$ cat src/rtl/btn_conditioner.sv
// ---------------------------------------------------------------------------------------------
// btn_conditioner
//
// Multi-channel push-button conditioner. Each channel is fully independent and has:
//   - a SYNC_STAGES-deep synchroniser on the raw pin,
//   - a symmetric debounce counter (the same qualification time for press and release),
//   - registered one-cycle press / release pulses, set on the edge the debounced level changes,
//   - an optional hold-to-repeat generator (compile-time macro BTN_AUTOREPEAT_EN).
//
// Configuration macro:
//   BTN_AUTOREPEAT_EN  defined   : per-channel IDLE/DELAY/REPEAT FSM drives o_btn_repeat
//                      undefined : no repeat logic, o_btn_repeat tied to 0
//
// Parameters:
//   N_CH              number of button channels (>= 1)
//   SYNC_STAGES       synchroniser depth (>= 2)
//   DEBOUNCE_CYC      consecutive stable cycles needed to accept a new level (>= 1)
//   REPEAT_DELAY_CYC  cycles from the press pulse to the first repeat pulse
//   REPEAT_RATE_CYC   cycles between subsequent repeat pulses
//
// Ports:
//   i_clk          system clock
//   i_rst          asynchronous active-high reset
//   i_btn          raw asynchronous button pins, 1 = pressed
//   o_btn_level    debounced level per channel
//   o_btn_press    one-cycle pulse on a debounced 0->1 transition
//   o_btn_release  one-cycle pulse on a debounced 1->0 transition
//   o_btn_repeat   one-cycle auto-repeat pulse (0 without BTN_AUTOREPEAT_EN)
// ---------------------------------------------------------------------------------------------
module btn_conditioner #(
  parameter int unsigned N_CH             = 4,
  parameter int unsigned SYNC_STAGES      = 2,
  parameter int unsigned DEBOUNCE_CYC     = 500_000,
  parameter int unsigned REPEAT_DELAY_CYC = 50_000_000,
  parameter int unsigned REPEAT_RATE_CYC  = 10_000_000
) (
  input  logic            i_clk,
  input  logic            i_rst,
  input  logic [N_CH-1:0] i_btn,
  output logic [N_CH-1:0] o_btn_level,
  output logic [N_CH-1:0] o_btn_press,
  output logic [N_CH-1:0] o_btn_release,
  output logic [N_CH-1:0] o_btn_repeat
);

  localparam int unsigned CNT_W = $clog2(DEBOUNCE_CYC + 1);
  // Last count value before a differing level is accepted.
  localparam logic [CNT_W-1:0] CNT_MAX = CNT_W'(DEBOUNCE_CYC - 1);

  // Elaboration-time parameter sanity checks.
  if (N_CH < 1) begin : g_chk_nch
    $error("btn_conditioner: N_CH must be >= 1");
  end
  if (SYNC_STAGES < 2) begin : g_chk_sync
    $error("btn_conditioner: SYNC_STAGES must be >= 2");
  end
  if (DEBOUNCE_CYC < 1) begin : g_chk_deb
    $error("btn_conditioner: DEBOUNCE_CYC must be >= 1");
  end
  if ((REPEAT_DELAY_CYC < 1) || (REPEAT_RATE_CYC < 1)) begin : g_chk_rpt
    $error("btn_conditioner: REPEAT_DELAY_CYC and REPEAT_RATE_CYC must be >= 1");
  end

`ifdef BTN_AUTOREPEAT_EN
  localparam int unsigned RPT_SPAN =
      (REPEAT_DELAY_CYC > REPEAT_RATE_CYC) ? REPEAT_DELAY_CYC : REPEAT_RATE_CYC;
  localparam int unsigned RPT_W = $clog2(RPT_SPAN + 1);
  localparam logic [RPT_W-1:0] DLY_MAX  = RPT_W'(REPEAT_DELAY_CYC - 1);
  localparam logic [RPT_W-1:0] RATE_MAX = RPT_W'(REPEAT_RATE_CYC - 1);

  typedef enum logic [1:0] {
    StIdle   = 2'd0,
    StDelay  = 2'd1,
    StRepeat = 2'd2
  } rpt_state_e;
`endif

  for (genvar gi = 0; gi < N_CH; gi++) begin : g_ch

    // -----------------------------------------------------------------------------------------
    // Synchroniser
    // -----------------------------------------------------------------------------------------
    logic [SYNC_STAGES-1:0] r_sync;
    logic                   w_s;

    always_ff @(posedge i_clk or posedge i_rst) begin
      if (i_rst) begin
        r_sync <= '0;
      end else begin
        r_sync <= {r_sync[SYNC_STAGES-2:0], i_btn[gi]};
      end
    end

    assign w_s = r_sync[SYNC_STAGES-1];

    // -----------------------------------------------------------------------------------------
    // Debounce
    // -----------------------------------------------------------------------------------------
    logic [CNT_W-1:0] r_cnt;
    logic [CNT_W-1:0] w_cnt_d;
    logic             r_level;
    logic             r_press;
    logic             r_release;
    logic             w_diff;
    logic             w_done;
    logic             w_rise;
    logic             w_fall;

    always_comb begin
      w_diff = (w_s != r_level);
      // Level is accepted once the differing value has survived DEBOUNCE_CYC edges in a row.
      w_done = w_diff && (r_cnt == CNT_MAX);
      w_rise = w_done && w_s;
      w_fall = w_done && !w_s;
      // Any single matching cycle restarts qualification; counter clears on acceptance too,
      // so it never wraps.
      if (!w_diff || w_done) begin
        w_cnt_d = '0;
      end else begin
        w_cnt_d = r_cnt + CNT_W'(1);
      end
    end

    always_ff @(posedge i_clk or posedge i_rst) begin
      if (i_rst) begin
        r_cnt     <= '0;
        r_level   <= 1'b0;
        r_press   <= 1'b0;
        r_release <= 1'b0;
      end else begin
        r_cnt     <= w_cnt_d;
        if (w_done) begin
          r_level <= w_s;
        end
        r_press   <= w_rise;
        r_release <= w_fall;
      end
    end

    assign o_btn_level[gi]   = r_level;
    assign o_btn_press[gi]   = r_press;
    assign o_btn_release[gi] = r_release;

`ifdef BTN_AUTOREPEAT_EN
    // -----------------------------------------------------------------------------------------
    // Hold-to-repeat FSM
    // -----------------------------------------------------------------------------------------
    rpt_state_e       r_state;
    rpt_state_e       w_state_d;
    logic [RPT_W-1:0] r_rcnt;
    logic [RPT_W-1:0] w_rcnt_d;
    logic             r_repeat;
    logic             w_repeat_d;
    logic             w_fire;

    // State register
    always_ff @(posedge i_clk or posedge i_rst) begin
      if (i_rst) begin
        r_state  <= StIdle;
        r_rcnt   <= '0;
        r_repeat <= 1'b0;
      end else begin
        r_state  <= w_state_d;
        r_rcnt   <= w_rcnt_d;
        r_repeat <= w_repeat_d;
      end
    end

    // Next-state logic. The FSM enters DELAY on the same edge the press pulse is set, so the
    // press cycle sees count 0 and the first repeat lands REPEAT_DELAY_CYC cycles later.
    always_comb begin
      w_state_d = r_state;
      w_rcnt_d  = r_rcnt;
      if (w_rise) begin
        w_state_d = StDelay;
        w_rcnt_d  = '0;
      end else if (w_fall || !r_level) begin
        w_state_d = StIdle;
        w_rcnt_d  = '0;
      end else begin
        unique case (r_state)
          StIdle: begin
            w_rcnt_d = '0;
          end
          StDelay: begin
            if (r_rcnt == DLY_MAX) begin
              w_state_d = StRepeat;
              w_rcnt_d  = '0;
            end else begin
              w_rcnt_d = r_rcnt + RPT_W'(1);
            end
          end
          StRepeat: begin
            if (r_rcnt == RATE_MAX) begin
              w_rcnt_d = '0;
            end else begin
              w_rcnt_d = r_rcnt + RPT_W'(1);
            end
          end
          default: begin
            w_state_d = StIdle;
            w_rcnt_d  = '0;
          end
        endcase
      end
    end

    // Output logic: pulse at the end of each delay/rate period, suppressed on the release edge
    // so repeat and release never coincide.
    always_comb begin
      w_fire = ((r_state == StDelay) && (r_rcnt == DLY_MAX)) ||
               ((r_state == StRepeat) && (r_rcnt == RATE_MAX));
      w_repeat_d = w_fire && r_level && !w_fall;
    end

    assign o_btn_repeat[gi] = r_repeat;
`else
    assign o_btn_repeat[gi] = 1'b0;
`endif

  end

endmodule

$ cat config.mk
export PLATFORM = asap7
export DESIGN_NAME = btn_conditioner
export DESIGN_NICKNAME = d
export VERILOG_FILES = /design/src/rtl/btn_conditioner.sv
export SDC_FILE = /design/constraint.sdc
export NUM_CORES = 1
export LEC_CHECK = 0
export ABC_AREA = 0
export BUFFER_PORTS_ARGS = -buffer_cell BUFx2_ASAP7_75t_R
export CORE_AREA = 1 1 12 13.3
export CORNER = TC
export CTS_CLUSTER_SIZE = 20
export DETAILED_ROUTE_END_ITERATION = 10
export DIE_AREA = 0 0 13 14.3
export PLACE_DENSITY = 0.81
export SYNTH_ARGS = -nofsm -noshare
export SYNTH_HDL_FRONTEND = slang
export SYNTH_SLANG_ARGS = --single-unit
$ cat constraint.sdc
# times in ps, capacitances in fF
create_clock -name i_clk -period 305 [get_ports i_clk]
set_clock_uncertainty 15 [all_clocks]
set_input_delay 61 -clock i_clk [delete_from_list [all_inputs] [get_ports i_clk]]
set_output_delay 61 -clock i_clk [all_outputs]
set_load 1 [all_outputs]
# After elaboration in Yosys (flattened, before gate mapping)
# Cells that the tools add are included.
# word_totals
register_bits	96
latchBits	0
ram_bits	0
mem_bits_ro	0
input_bits	6
mem_count	0
# classes
addsub	4
n_mul	0
div	0
order_cmp	0
n_eq_ne	8
shifts	0
n_mux	4
n_bitwise	0
n_reduce_logical	24
# op_table
operator	count
$add 19x1->19 const B	4
$eq 19x19->1 const B	4
$mux 19	4
$logic_and 1x1->1	12
$logic_not 1->1	8
$logic_or 1x1->1	4
$ne 1x1->1	4

# Logic depth before layout (Yosys ltp)
# Gate-level depths: netlist (run 1).
# depth
depth_word	4
depth_mapped	7

# Worst setup path after synthesis (run 1)
# Ideal clock, no wire load.
# synth_path
path_type	register to register
start	reg g_ch[1].r_cnt[0]
end	reg g_ch[1].r_cnt[11]
t_arrival_ps	286.7
required_ps	282.3
setup_slack_ps	-4.3
stages_incl_launch_ff	7
synth_period_minus_slack_ps	309.3
path_cell_list	DFFASRHQNx1 -> OR5x1 -> BUFx3 -> OR5x1 -> OA21x2 -> BUFx6f -> AND2x4
# synth_via
elab_chain_len	4
word_cells_on_any_way	5
# synth_rtl
item	line_no	text
start: declaration	99	logic [CNT_W-1:0] r_cnt;
start signal: assignment	131	r_cnt <= w_cnt_d;
parallel branches: the longest is 3 deep, another holds $add 19x1->19	-	
$mux 19 *	117	if (!w_diff || w_done) begin
net g_ch[1].w_cnt_d[11]	100	logic [CNT_W-1:0] w_cnt_d;
# Mark *: on every way through the listed nets, which the timed path passes.
# A chain may end at the register's enable or synchronous reset.

# Worst setup path in the final report (run 1)
# layout_path
start	reg g_ch[2].r_cnt[9]
end	reg g_ch[2].r_cnt[13]
# layout_via
elab_chain_len	4
word_cells_on_any_way	5
# layout_rtl
item	line_no
start: declaration	99
start signal: assignment	131
parallel branches: the longest is 3 deep, another holds $add 19x1->19	-
$mux 19 *	117
net g_ch[2].w_cnt_d[13]	100
# Marked as above.

==> results of run 1 <==
## kinds of logic (layout without fill, tap and decap cells)
kind of cell	Yosys count	count (layout)	share of synthesized area [%]
buffers and inverters	89	138	7.08
AO/OA/AOI/OAI	65	65	10.8
other	2	100	0.120
AND/OR/NAND/NOR	210	210	27.9
XOR/XNOR	18	18	3.97
flip-flops	96	96	50.1
## report_power, final
part | internal (uW) | total, uW | switching [uW] | leakage (uW)
Clock | 94.4 | 218 | 124 | 0.00219
Combinational | 18.6 | 48.3 | 29.7 | 0.0438
Sequential | 219 | 222 | 3.70 | 0.0140
Total | 332 | 489 | 157 | 0.0599
## state kept, by name, indices dropped and copies added, names as in the netlist
name / count
g_ch.r_cnt: 76
g_ch.r_level: 4
g_ch.r_press: 4
g_ch.r_release: 4
g_ch.r_sync: 8
## repair_timing
| item | in CTS | in global routing |
|---|---|---|
| hold buffers | 9 | 1 |
| setup buffers | 0 | 6 |
| endpoints found under the setup margin | 10 | 17 |
| endpoints found under the hold margin | 21 | 1 |
| resized for setup | 1 | 1 |
| pin swaps | 1 | 2 |
## per-stage QoR
step / hold slack (ps) / instances / instance area, um2
after floorplan: 31.6 / 578 / 77.0
after global placement: 31.9 / 685 / 81.3
after detailed placement: 32.5 / 685 / 81.3
after CTS: 1.06 / 710 / 83.8
after global routing: 6.79 / 717 / 84.4
final: 11.5 / 717 / 84.4
## synthesized netlist by cell type, drive strengths merged, types with 4 or more instances
library cell / n
DFFASRHQN: 96
INV: 52
AND3: 43
OR3: 38
BUF: 37
NAND2: 32
OAI21: 32
OR4: 26
OR2: 19
OA211: 18
AND2: 16
OR5: 13
XOR2: 12
NOR3: 7
AND5: 6
XNOR2: 6
NOR2: 5
OA21: 5
AND4: 4
## worst max-delay path by stage
stage | slack, ps | start | endpoint | cells after the start
after floorplan | 0.2 | g_ch[3].r_cnt[0]$_DFF_PP0_ | g_ch[3].r_cnt[1]$_DFF_PP0_ | 7
after global placement | 0.2 | g_ch[1].r_cnt[4]$_DFF_PP0_ | g_ch[1].r_cnt[1]$_DFF_PP0_ | 5
after detailed placement | -5 | g_ch[1].r_cnt[4]$_DFF_PP0_ | g_ch[1].r_cnt[8]$_DFF_PP0_ | 5
after CTS | 0.5 | g_ch[1].r_cnt[0]$_DFF_PP0_ | g_ch[1].r_cnt[8]$_DFF_PP0_ | 5
after global routing | 2 | g_ch[1].r_cnt[4]$_DFF_PP0_ | g_ch[1].r_cnt[8]$_DFF_PP0_ | 5
final | 9 | g_ch[2].r_cnt[9]$_DFF_PP0_ | g_ch[2].r_cnt[13]$_DFF_PP0_ | 4
## final cells by class
| type | instances | area [um2] | share of cell area [%] |
|---|---|---|---|
| clock buffers | 12 | 1.47 | 1.74 |
| flip-flops and latches | 96 | 36.4 | 43.1 |
| tie cells | 100 | 4.37 | 5.18 |
| multi-input cells | 293 | 31.1 | 36.8 |
| well taps | 90 | 2.62 | 3.11 |
| inverters | 52 | 2.30 | 2.73 |
| clock inverters | 4 | 0.306 | 0.363 |
| repair buffers | 70 | 5.83 | 6.91 |
## tightest hold or removal path, stage by stage
cell and delay (ps):
BUFx2 15, BUFx2 17, BUFx2 17
## layer usage
metal  wire (um)  part of all wire, %
M7             0                    0
M6             0                    0
M5            24                  2.1
M4            81                  7.0
M3           639                   55
M2           419                   36
==> summary.txt, run 1 <==
Finish
  – Layout area overhead: 16.1%
  – Fraction of layout cells with a size suffix above 1: 28.2%
  – Final Util: 63.4%
  – Final nets: 628
  – Fill cell count: 665
  – Diode count: 0
  – Most frequent cells in the layout: 96 x DFFASRHQNx1, 96 x TIEHIx1, 51 x INVx1

Worst setup path
  – Reg-to-reg startpoint: g_ch[2].r_cnt[9]$_DFF_PP0_
  – CP most frequent cell: OR4x1
  – Worst EP required: 339 ps
  – Worst reg2reg path depth: 4
  – Arrival time worst endpoint: 331 ps
  – Crit. End Element: flip-flop
  – Crit Path Class: flip-flop to flip-flop
  – Delay-heaviest family, CP: simple AND/OR/NAND/NOR gates
  – Crit Reg-Reg Endpoint: g_ch[2].r_cnt[13]$_DFF_PP0_
  – Buf/Inv on CP: 0
  – Worst-path cell chain: OR4x1, OR4x1, OAI21x1, AND3x1
  – Worst setup SP type: flip-flop
  – FF-to-FF setup slack: 9 ps
  – Largest stage delay, worst path: 86 ps
  – CP max stage cell: DFFASRHQNx1
  – Maximum fanout along the worst path: 12

Flow run
  – Number of max-cap violations: 0

Die
  – Die H: 14.3 um
  – Die X: 13 um
  – Core footprint: 133 um2
  – I/O Pins: 22
  – Row count: 45
  – Initial Util: 54.6%
  – Die ar.: 186 um2

Routing
  – Vias per inst: 6.64
  – Via count: 4759
  – Iteration-0 DRC Markers: 170
  – Wire per inst: 1.62 um
  – Drt pass-1 iters: 3
  – Final WL: 1.17 mm
  – Post-route DRC: 0
  – Antenna-violating nets left: 0

GRT
  – Grt M2 use: 17.5%
  – Gr busiest metal: M2
  – Largest net degree at the start of global routing: 80
  – Overflow left after global routing: 0
  – All-layer global routing usage: 7.91%
  – Vias in the first global route: 4497
  – M4 usage: 1.74%
  – Global-route wire length before repair: 1.96 mm
  – GR Util M3: 16.8%

Power
  – Worst VDD drop: 3.88 mV
  – PwrDens: 5790 nW/um2
  – Total power: 489 uW
  – Leakage: 0.0599 uW

Worst hold path
  – Hold path depth: 3
  – Worst hold path class: primary input to flip-flop
  – Hold worst-path end: g_ch[2].r_sync[0]$_DFF_PP0_
  – Hold path start: i_btn[2]

Run status
  – Status: finished, final reports clean

Yosys
  – Syn avg cell area: 0.151 um2
  – Commonest register cell after synthesis: DFFASRHQNx1
  – FF+latch count, synth: 96
  – Top-area cell type share of the netlist area: 50.1%
  – Top cells by area, synth: DFFASRHQNx1 50%, OAI21x1 5.1%, OR3x1 4.6%
  – Area leader, netlist: DFFASRHQNx1
  – Count of cell types in the netlist: 31
  – FFs w/ async S/R, synth: 100%
  – Syn Std Cell Area: 72.7 um2
  – Yosys Warn Count: 1
  – Post-synthesis sequential area ratio: 50.1%
  – Cells after Synth: 480

STA
  – Final slew viol count: 0
  – Max Clk Rate: 3.37 GHz
  – Slew headroom: 61.9%
  – Total negative slack: 0 ps
  – Final setup fails: 0
  – Actual slew at the worst max-slew pin: 122 ps
  – Hold Fails Final Rpt: 0
  – Post-route worst setup slack: 8.65 ps
  – Min Tclk post-route: 296 ps
  – Period Utilization, post-route: 97.2%
  – RSZ-0062 raised after global routing: false

Placement
  – DPL Wire Length: 834 um
  – DP Worst Slack: -4.63 ps
  – # port buffers: 17
  – GPL Wtd Cong: 0.528

Clocking
  – Clock Sinks: 96
  – CTS tree: done
  – Clk slew on worst S/H paths: 27 ps
  – H-tree levels: 3
  – Skew-Pair Late Insertion Delay: 66 ps
  – Clock buffer depth: 2
  – Root Driver: BUFx4
  – Num CTS Buffers: 9
Note: power is estimated with default switching activity, not from simulation.
==> run 2, diff against run 1 <==
==> config.mk (replaced) <==
export PLATFORM = asap7
export DESIGN_NAME = btn_conditioner
export DESIGN_NICKNAME = d
export VERILOG_FILES = /design/src/rtl/btn_conditioner.sv
export SDC_FILE = /design/constraint.sdc
export NUM_CORES = 1
export LEC_CHECK = 0
export ABC_AREA = 1
export BUFFER_PORTS_ARGS = -buffer_cell BUFx2_ASAP7_75t_R
export CORE_AREA = 1 1 13 14.4
export CORNER = TC
export CTS_CLUSTER_SIZE = 20
export DETAILED_ROUTE_END_ITERATION = 10
export DIE_AREA = 0 0 14 15.4
export PLACE_DENSITY = 0.82
export SYNTH_ARGS = -nofsm -noshare
export SYNTH_HDL_FRONTEND = slang
export SYNTH_SLANG_ARGS = --single-unit
==> run 2 against run 1 <==
Effect of this change:
- first-iteration DRC count down 52%
- core utilization down 1.5 points
- synthesized cell count up 28%
- combinational power down 5.8%
- area after synthesis up 21%
- worst setup slack better by 6.4 ps
- maximum frequency up 2.2%
- sequential cell count unchanged
- sequential power about the same
- clock-buffer cell count unchanged
- total power up 2.7%
- via count up 4.9%
- largest power group is now the clock network
- highest routed layer unchanged
==> summary.txt, run 2 <==
Clocking
  – Skew-Pair Late Insertion Delay: 67 ps (about the same)
  – Num CTS Buffers: 9 (unchanged)
  – Clock buffer depth: 2 (unchanged)
  – CTS tree: done
  – Clk slew on worst S/H paths: 29 ps (+2 ps)
  – Clock Sinks: 96 (unchanged)
  – Root Driver: BUFx4
  – H-tree levels: 3 (unchanged)

Yosys
  – Commonest register cell after synthesis: DFFASRHQNx1
  – FF+latch count, synth: 96 (unchanged)
  – Most instantiated cells after synthesis: 145 x NOR2x1, 96 x DFFASRHQNx1, 70 x INVx1, 68 x NAND2x1, 30 x XOR2x2
  – FFs w/ async S/R, synth: 100% (unchanged)
  – Count of cell types in the netlist: 27 (-13%)
  – Post-synthesis sequential area ratio: 41.3% (-8.8 points)
  – Area leader, netlist: DFFASRHQNx1
  – Syn avg cell area: 0.144 um2 (-5.0%)
  – Top-area cell type share of the netlist area: 41.3% (-8.8 points)
  – Top cells by area, synth: DFFASRHQNx1 41%, NOR2x1 14%, NAND2x1 6.8%
  – Cells after Synth: 612 (+28%)
  – Yosys Warn Count: 1 (unchanged)
  – Most frequent cell after synthesis: NOR2x1
  – Syn Std Cell Area: 88.1 um2 (+21%)

Placement
  – GPL Wtd Cong: 0.523 (-0.91%)
  – Placed insts: 811 (+18%)
  – DPL Wire Length: 950 um (+14%)
  – # port buffers: 17 (unchanged)
  – DP Worst Slack: 13.3 ps (+17.9 ps)

Routing
  – Drt pass-1 iters: 3 (unchanged)
  – Antenna-violating nets left: 0 (unchanged)
  – Iteration-0 DRC Markers: 81 (-52%)
  – Wire per inst: 1.47 um (-9.4%)
  – Post-route DRC: 0 (unchanged)
  – Final WL: 1.23 mm (+5.7%)
  – Vias per inst: 5.97 (-10%)
  – Via count: 4993 (+4.9%)

Power
  – Total power: 502 uW (+2.7%)
  – Leakage: 0.0623 uW (+4.0%)
  – PwrDens: 5140 nW/um2 (-11%)
  – P_int: 332 uW (+0.26%)
  – Worst VDD drop: 1.85 mV (-52%)
  – Sw Pwr: 170 uW (+7.9%)
  – Switching share of power: 33.8% (+1.6 points)
  – Combinational fraction of design power: 9.1% (-0.8 points)
  – Clock Power Share: 46.4% (+1.8 points)
  – Sequential power share: 44.5% (-1.0 points)

Die
  – Die ar.: 216 um2 (+16%)
  – Core footprint: 158 um2 (+19%)
  – I/O Pins: 22 (unchanged)
  – Die H: 15.4 um (+7.7%)
  – Row count: 49 (+8.9%)
  – Initial Util: 55.8% (+1.2 points)
  – Die X: 14 um (+7.7%)

STA
  – Min Tclk post-route: 290 ps (-6.44 ps)
  – Max Clk Rate: 3.45 GHz (+2.2%)
  – Final slew viol count: 0 (unchanged)
  – Hold Fails Final Rpt: 0 (unchanged)
  – Slew headroom: 70.0% (+8.1 points)
  – Final setup fails: 0 (unchanged)
  – Actual slew at the worst max-slew pin: 96.1 ps (-25.8 ps)
  – Period Utilization, post-route: 95.1% (-2.1 points)
  – RSZ-0062 raised after global routing: false
  – Post-route worst setup slack: 15.1 ps (+6.44 ps)
  – Total negative slack: 0 ps (unchanged)

Worst setup path
  – Crit Path Class: flip-flop to flip-flop
  – Worst setup SP type: flip-flop
  – Worst EP required: 338 ps (-2 ps)
  – Crit. End Element: flip-flop
  – Arrival time worst endpoint: 323 ps (-8 ps)
  – Maximum fanout along the worst path: 19 (+7)

GRT
  – Overflow left after global routing: 0 (unchanged)
  – Largest net degree at the start of global routing: 37 (-54%)
  – Vias in the first global route: 4939 (+9.8%)
  – Global-route wire length before repair: 2.14 mm (+9.1%)
  – All-layer global routing usage: 7.37% (-0.54 points)

Finish
  – Leading cell type in the layout, fill and taps excluded: NOR2x1
  – Diode count: 0 (unchanged)
  – Fraction of layout cells with a size suffix above 1: 19.9% (-8.3 points)
  – Final nets: 739 (+18%)
  – Largest registers: g_ch.r_cnt (76), g_ch.r_sync (8)
  – Number of flip-flops in the largest register: 76 (unchanged)
  – Biggest register: g_ch.r_cnt
  – Most frequent cells in the layout: 145 x NOR2x1, 96 x DFFASRHQNx1, 96 x TIEHIx1
  – Fill cell count: 802 (+21%)
  – Register area: 36.4 um2 (unchanged)
  – Fin cells: 836 (+17%)
  – Layout area overhead: 10.8%
  – Area taken by multi-input logic gates: 45.5 um2 (+46%)

Flow run
  – Number of max-cap violations: 0 (unchanged)

Worst hold path
  – Worst hold path class: primary input to flip-flop

Run status
  – Status: finished, final reports clean
==> run 2: per-stage QoR <==
step / util (%) / instance area, um2 / hold slack [ps]
finish: 61.8 / 97.6 / 9.33
global route: 61.8 / 97.6 / 5.42
detailed placement: 60.2 / 95.0 / 32.4
floorplan: - / 92.4 / 31.6
CTS: 61.8 / 97.6 / 7.44
global placement: 60.2 / 95.0 / 32.4
==> run 2: area by class of cell <==
type	count	share of cell area, %
inverters	71	3.24
clock inverters	4	0.403
multi-input cells	415	46.6
well taps	98	2.93
repair buffers	40	3.50
flip-flops and latches	96	37.3
clock buffers	12	1.57
tie cells	100	4.48
==> run 2: path summary, 6_finish.rpt <==
check / startpoint / cells after the start / endpoint / slack (ps)
setup / recovery: g_ch[2].r_cnt[0]$_DFF_PP0_ / 7 / g_ch[2].r_cnt[18]$_DFF_PP0_ / 15
hold reg to reg: g_ch[3].r_sync[0]$_DFF_PP0_ / 1 / g_ch[3].r_sync[1]$_DFF_PP0_ / 31
min in group asynchronous: i_rst / 3 / g_ch[1].r_cnt[12]$_DFF_PP0_ / 14
setup reg to reg: g_ch[2].r_cnt[0]$_DFF_PP0_ / 7 / g_ch[2].r_cnt[18]$_DFF_PP0_ / 15
max in group asynchronous: i_rst / 4 / g_ch[0].r_cnt[15]$_DFF_PP0_ / 177
hold / removal: i_btn[3] / 3 / g_ch[3].r_sync[0]$_DFF_PP0_ / 9
==> run 2: worst max-delay path: stages, from the launching register on <==
cell and delay [ps]:
DFFASRHQNx1 80, NOR2x2 35, NAND2x2 34, NOR2x2 17, NAND2x2 21, OAI21x1 14, BUFx6f 31, AOI21x1 18
==> run 2: cell families after synthesis <==
kind of cell / share of synthesized area [%]
other cells: 0.0993
flops: 41.3
buf+inv: 6.94
compound gates: 5.69
xor+xnor: 8.19
simple gates: 37.8
==> run 2: per-layer routing <==
layer	up-vias	wire (um)	GRT usage (%)
M1	2007	-	-
M2	2815	472	15.9
M3	151	666	16.1
M4	20	69	1.94
M5	0	22	1.89
M6	0	0	0
M7	-	0	0
==> run 2: power by group through the flow <==
stage | registers (uW) | clock network (uW) | logic, uW
floorplan | 231 | 0 | 42.1
finish | 223 | 233 | 45.5
global route | 224 | 247 | 48.9
CTS | 224 | 237 | 45.4
global placement | 231 | 0 | 42.8
detailed placement | 231 | 0 | 43.3
==> run 2: repair_timing <==
action,in CTS,in global routing
setup buffers,0,0
gates resized for setup,0,0
endpoints found under the hold margin,34,0
hold buffers,9,0
==> run 3, diff against run 2 <==
--- a/config.mk
+++ b/config.mk
@@ -13,6 +13,7 @@
 export DETAILED_ROUTE_END_ITERATION = 10
 export DIE_AREA = 0 0 14 15.4
 export PLACE_DENSITY = 0.82
+export RECOVER_POWER = 25
 export SYNTH_ARGS = -nofsm -noshare
 export SYNTH_HDL_FRONTEND = slang
 export SYNTH_SLANG_ARGS = --single-unit
==> run 3 against run 2 <==
Effect of this change:
- cell count unchanged
- register-to-register slack is essentially flat
- total power about the same
- via count did not move
- sequential power about the same
- critical path depth unchanged
- clock-buffer cell count is the same
- wire length is the same
- non-clock buffer count stayed put
- sequential cell count unchanged
- highest routed layer unchanged
==> summary.txt, run 3 (same netlist as run 2, synthesis figures left out) <==
Run status
  – Status: finished, final reports clean

Finish
  – Final nets: 739 (unchanged)
  – Largest registers: g_ch.r_cnt (76), g_ch.r_sync (8)
  – Number of flip-flops in the largest register: 76 (unchanged)
  – Layout area overhead: 10.7%
  – Biggest register: g_ch.r_cnt
  – Most frequent cells in the layout: 145 x NOR2x1, 96 x DFFASRHQNx1, 96 x TIEHIx1
  – Leading cell type in the layout, fill and taps excluded: NOR2x1
  – Fraction of layout cells with a size suffix above 1: 19.8% (-0.14 points)
  – Fin cells: 836 (unchanged)
  – Diode count: 0 (unchanged)
  – Post-Layout Inst Area: 97.5 um2 (-0.10%)

Worst hold path
  – Hold path depth: 3 (unchanged)
  – Hold worst-path end: g_ch[3].r_sync[0]$_DFF_PP0_
  – Hold path start: i_btn[3]
  – Worst hold path class: primary input to flip-flop

STA
  – Max Clk Rate: 3.45 GHz (unchanged)
  – Actual slew at the worst max-slew pin: 271 ps (+174 ps)
  – Slew headroom: 15.5% (-55 points)
  – Hold Fails Final Rpt: 0 (unchanged)
  – RSZ-0062 raised after global routing: false
  – Min Tclk post-route: 290 ps (unchanged)
  – Total negative slack: 0 ps (unchanged)
  – Final setup fails: 0 (unchanged)
  – Period Utilization, post-route: 95.1% (unchanged)
  – Final slew viol count: 0 (unchanged)

Worst setup path
  – Crit Path Class: flip-flop to flip-flop
  – Crit Reg-Reg Endpoint: g_ch[2].r_cnt[18]$_DFF_PP0_
  – CP max stage cell: DFFASRHQNx1
  – Arrival time worst endpoint: 323 ps (about the same)
  – Largest stage delay, worst path: 80 ps (about the same)
  – Worst setup SP type: flip-flop
  – Delay-heaviest family, CP: simple AND/OR/NAND/NOR gates
  – FF-to-FF setup slack: 15 ps (about the same)
  – Crit. End Element: flip-flop
  – Worst reg2reg path depth: 7 (unchanged)
  – Maximum fanout along the worst path: 19 (unchanged)
  – Worst EP required: 338 ps (about the same)
  – Worst-path cell chain: NOR2x2, NAND2x2, NOR2x2, NAND2x2, OAI21x1, BUFx6f, AOI21x1
  – Reg-to-reg startpoint: g_ch[2].r_cnt[0]$_DFF_PP0_
  – Buf/Inv on CP: 1 (unchanged)

Die
  – Die ar.: 216 um2 (unchanged)
  – Row count: 49 (unchanged)
  – Die X: 14 um (unchanged)
  – Die H: 15.4 um (unchanged)
  – I/O Pins: 22 (unchanged)
  – Initial Util: 55.8% (unchanged)
  – Core footprint: 158 um2 (unchanged)

Power
  – Worst VDD drop: 1.85 mV (about the same)
  – PwrDens: 5140 nW/um2 (about the same)
  – Total power: 502 uW (about the same)
  – Leakage: 0.0621 uW (-0.30%)

Clocking
  – Skew-Pair Late Insertion Delay: 67 ps (about the same)
  – Clock Sinks: 96 (unchanged)
  – CTS resizes: 0 (unchanged)
  – Root Driver: BUFx4
  – Clock buffer depth: 2 (unchanged)
  – Post-CTS setup buffer count: 0 (unchanged)
  – CTS tree: done
  – Num CTS Buffers: 9 (unchanged)
  – H-tree levels: 3 (unchanged)
  – Clk slew on worst S/H paths: 29 ps (about the same)

Routing
  – Antenna-violating nets left: 0 (unchanged)
  – Wire per inst: 1.47 um (unchanged)
  – Iteration-0 DRC Markers: 81 (unchanged)
  – Drt pass-1 iters: 3 (unchanged)
  – Final WL: 1.23 mm (unchanged)
  – Post-route DRC: 0 (unchanged)
  – Vias per inst: 5.97 (unchanged)
  – Via count: 4993 (unchanged)

GRT
  – Global-route wire length before repair: 2.14 mm (unchanged)
  – Overflow left after global routing: 0 (unchanged)
  – Largest net degree at the start of global routing: 37 (unchanged)
  – All-layer global routing usage: 7.37% (unchanged)
  – Vias in the first global route: 4939 (unchanged)

Placement
  – # port buffers: 17 (unchanged)
  – Post-DP Area: 95.0 um2 (unchanged)
  – DPL Wire Length: 950 um (unchanged)
  – Placed insts: 811 (unchanged)
  – GPL Wtd Cong: 0.523 (unchanged)

Flow run
  – Number of max-cap violations: 0 (unchanged)
[run 3: cell types whose count changed in the layout (fill, tap and decap cells not counted)]
cell    delta
BUFx6f     -1
INVx1      +1
INVx3      -1
BUFx2      +1
[run 3: power breakdown]
group,total [uW],switching [uW],internal (uW)
Clock,233,131,102
Sequential,224,5.61,218
Combinational,45.1,33.0,12.0
Total,502,169,332
[run 3: through the flow]
step	hold slack (ps)	util (%)	worst slack (ps)
after floorplan	31.6	-	23.4
after global routing	5.42	61.8	4.60
after detailed placement	32.4	60.2	13.3
after CTS	7.44	61.8	15.8
after global placement	32.4	60.2	21.0
final	9.33	61.8	15.1
[run 3: cell type report]
class                   instances  area, um2
tie cells                     100       4.37
multi-input cells             415       45.5
repair buffers                 40       3.34
inverters                      71       3.13
fillers                       803       60.4
clock inverters                 4      0.394
well taps                      98       2.86
clock buffers                  12       1.53
flip-flops and latches         96       36.4
[run 3: worst max path at each step]
stage	cells after the start	slack [ps]	startpoint	endpoint
3_5_place_dp	7	13	g_ch[2].r_cnt[0]$_DFF_PP0_	g_ch[2].r_cnt[2]$_DFF_PP0_
5_1_grt	7	5	g_ch[2].r_cnt[0]$_DFF_PP0_	g_ch[2].r_cnt[18]$_DFF_PP0_
6_report	7	15	g_ch[2].r_cnt[0]$_DFF_PP0_	g_ch[2].r_cnt[18]$_DFF_PP0_
2_1_floorplan	8	23	g_ch[2].r_cnt[0]$_DFF_PP0_	g_ch[2].r_cnt[2]$_DFF_PP0_
3_3_place_gp	7	21	g_ch[2].r_cnt[0]$_DFF_PP0_	g_ch[2].r_cnt[2]$_DFF_PP0_
4_1_cts	7	16	g_ch[2].r_cnt[0]$_DFF_PP0_	g_ch[2].r_cnt[18]$_DFF_PP0_
[run 3: per-layer routing]
| metal | vias to the layer above | wire (um) | GRT usage, % |
|---|---|---|---|
| M1 | 2007 | - | - |
| M2 | 2815 | 472 | 15.9 |
| M3 | 151 | 666 | 16.1 |
| M4 | 20 | 69 | 1.94 |
| M5 | 0 | 22 | 1.89 |
| M6 | 0 | 0 | 0 |
| M7 | - | 0 | 0 |
[run 3: repair_timing]
action	in CTS	in global routing
endpoints found under the hold margin	34	0
setup endpoints to repair	0	0
hold buffers	9	0
[run 3: tightest hold or removal path, delay by kind of cell]
kind                   cells  cell delay, ps
buffers and inverters      3              49
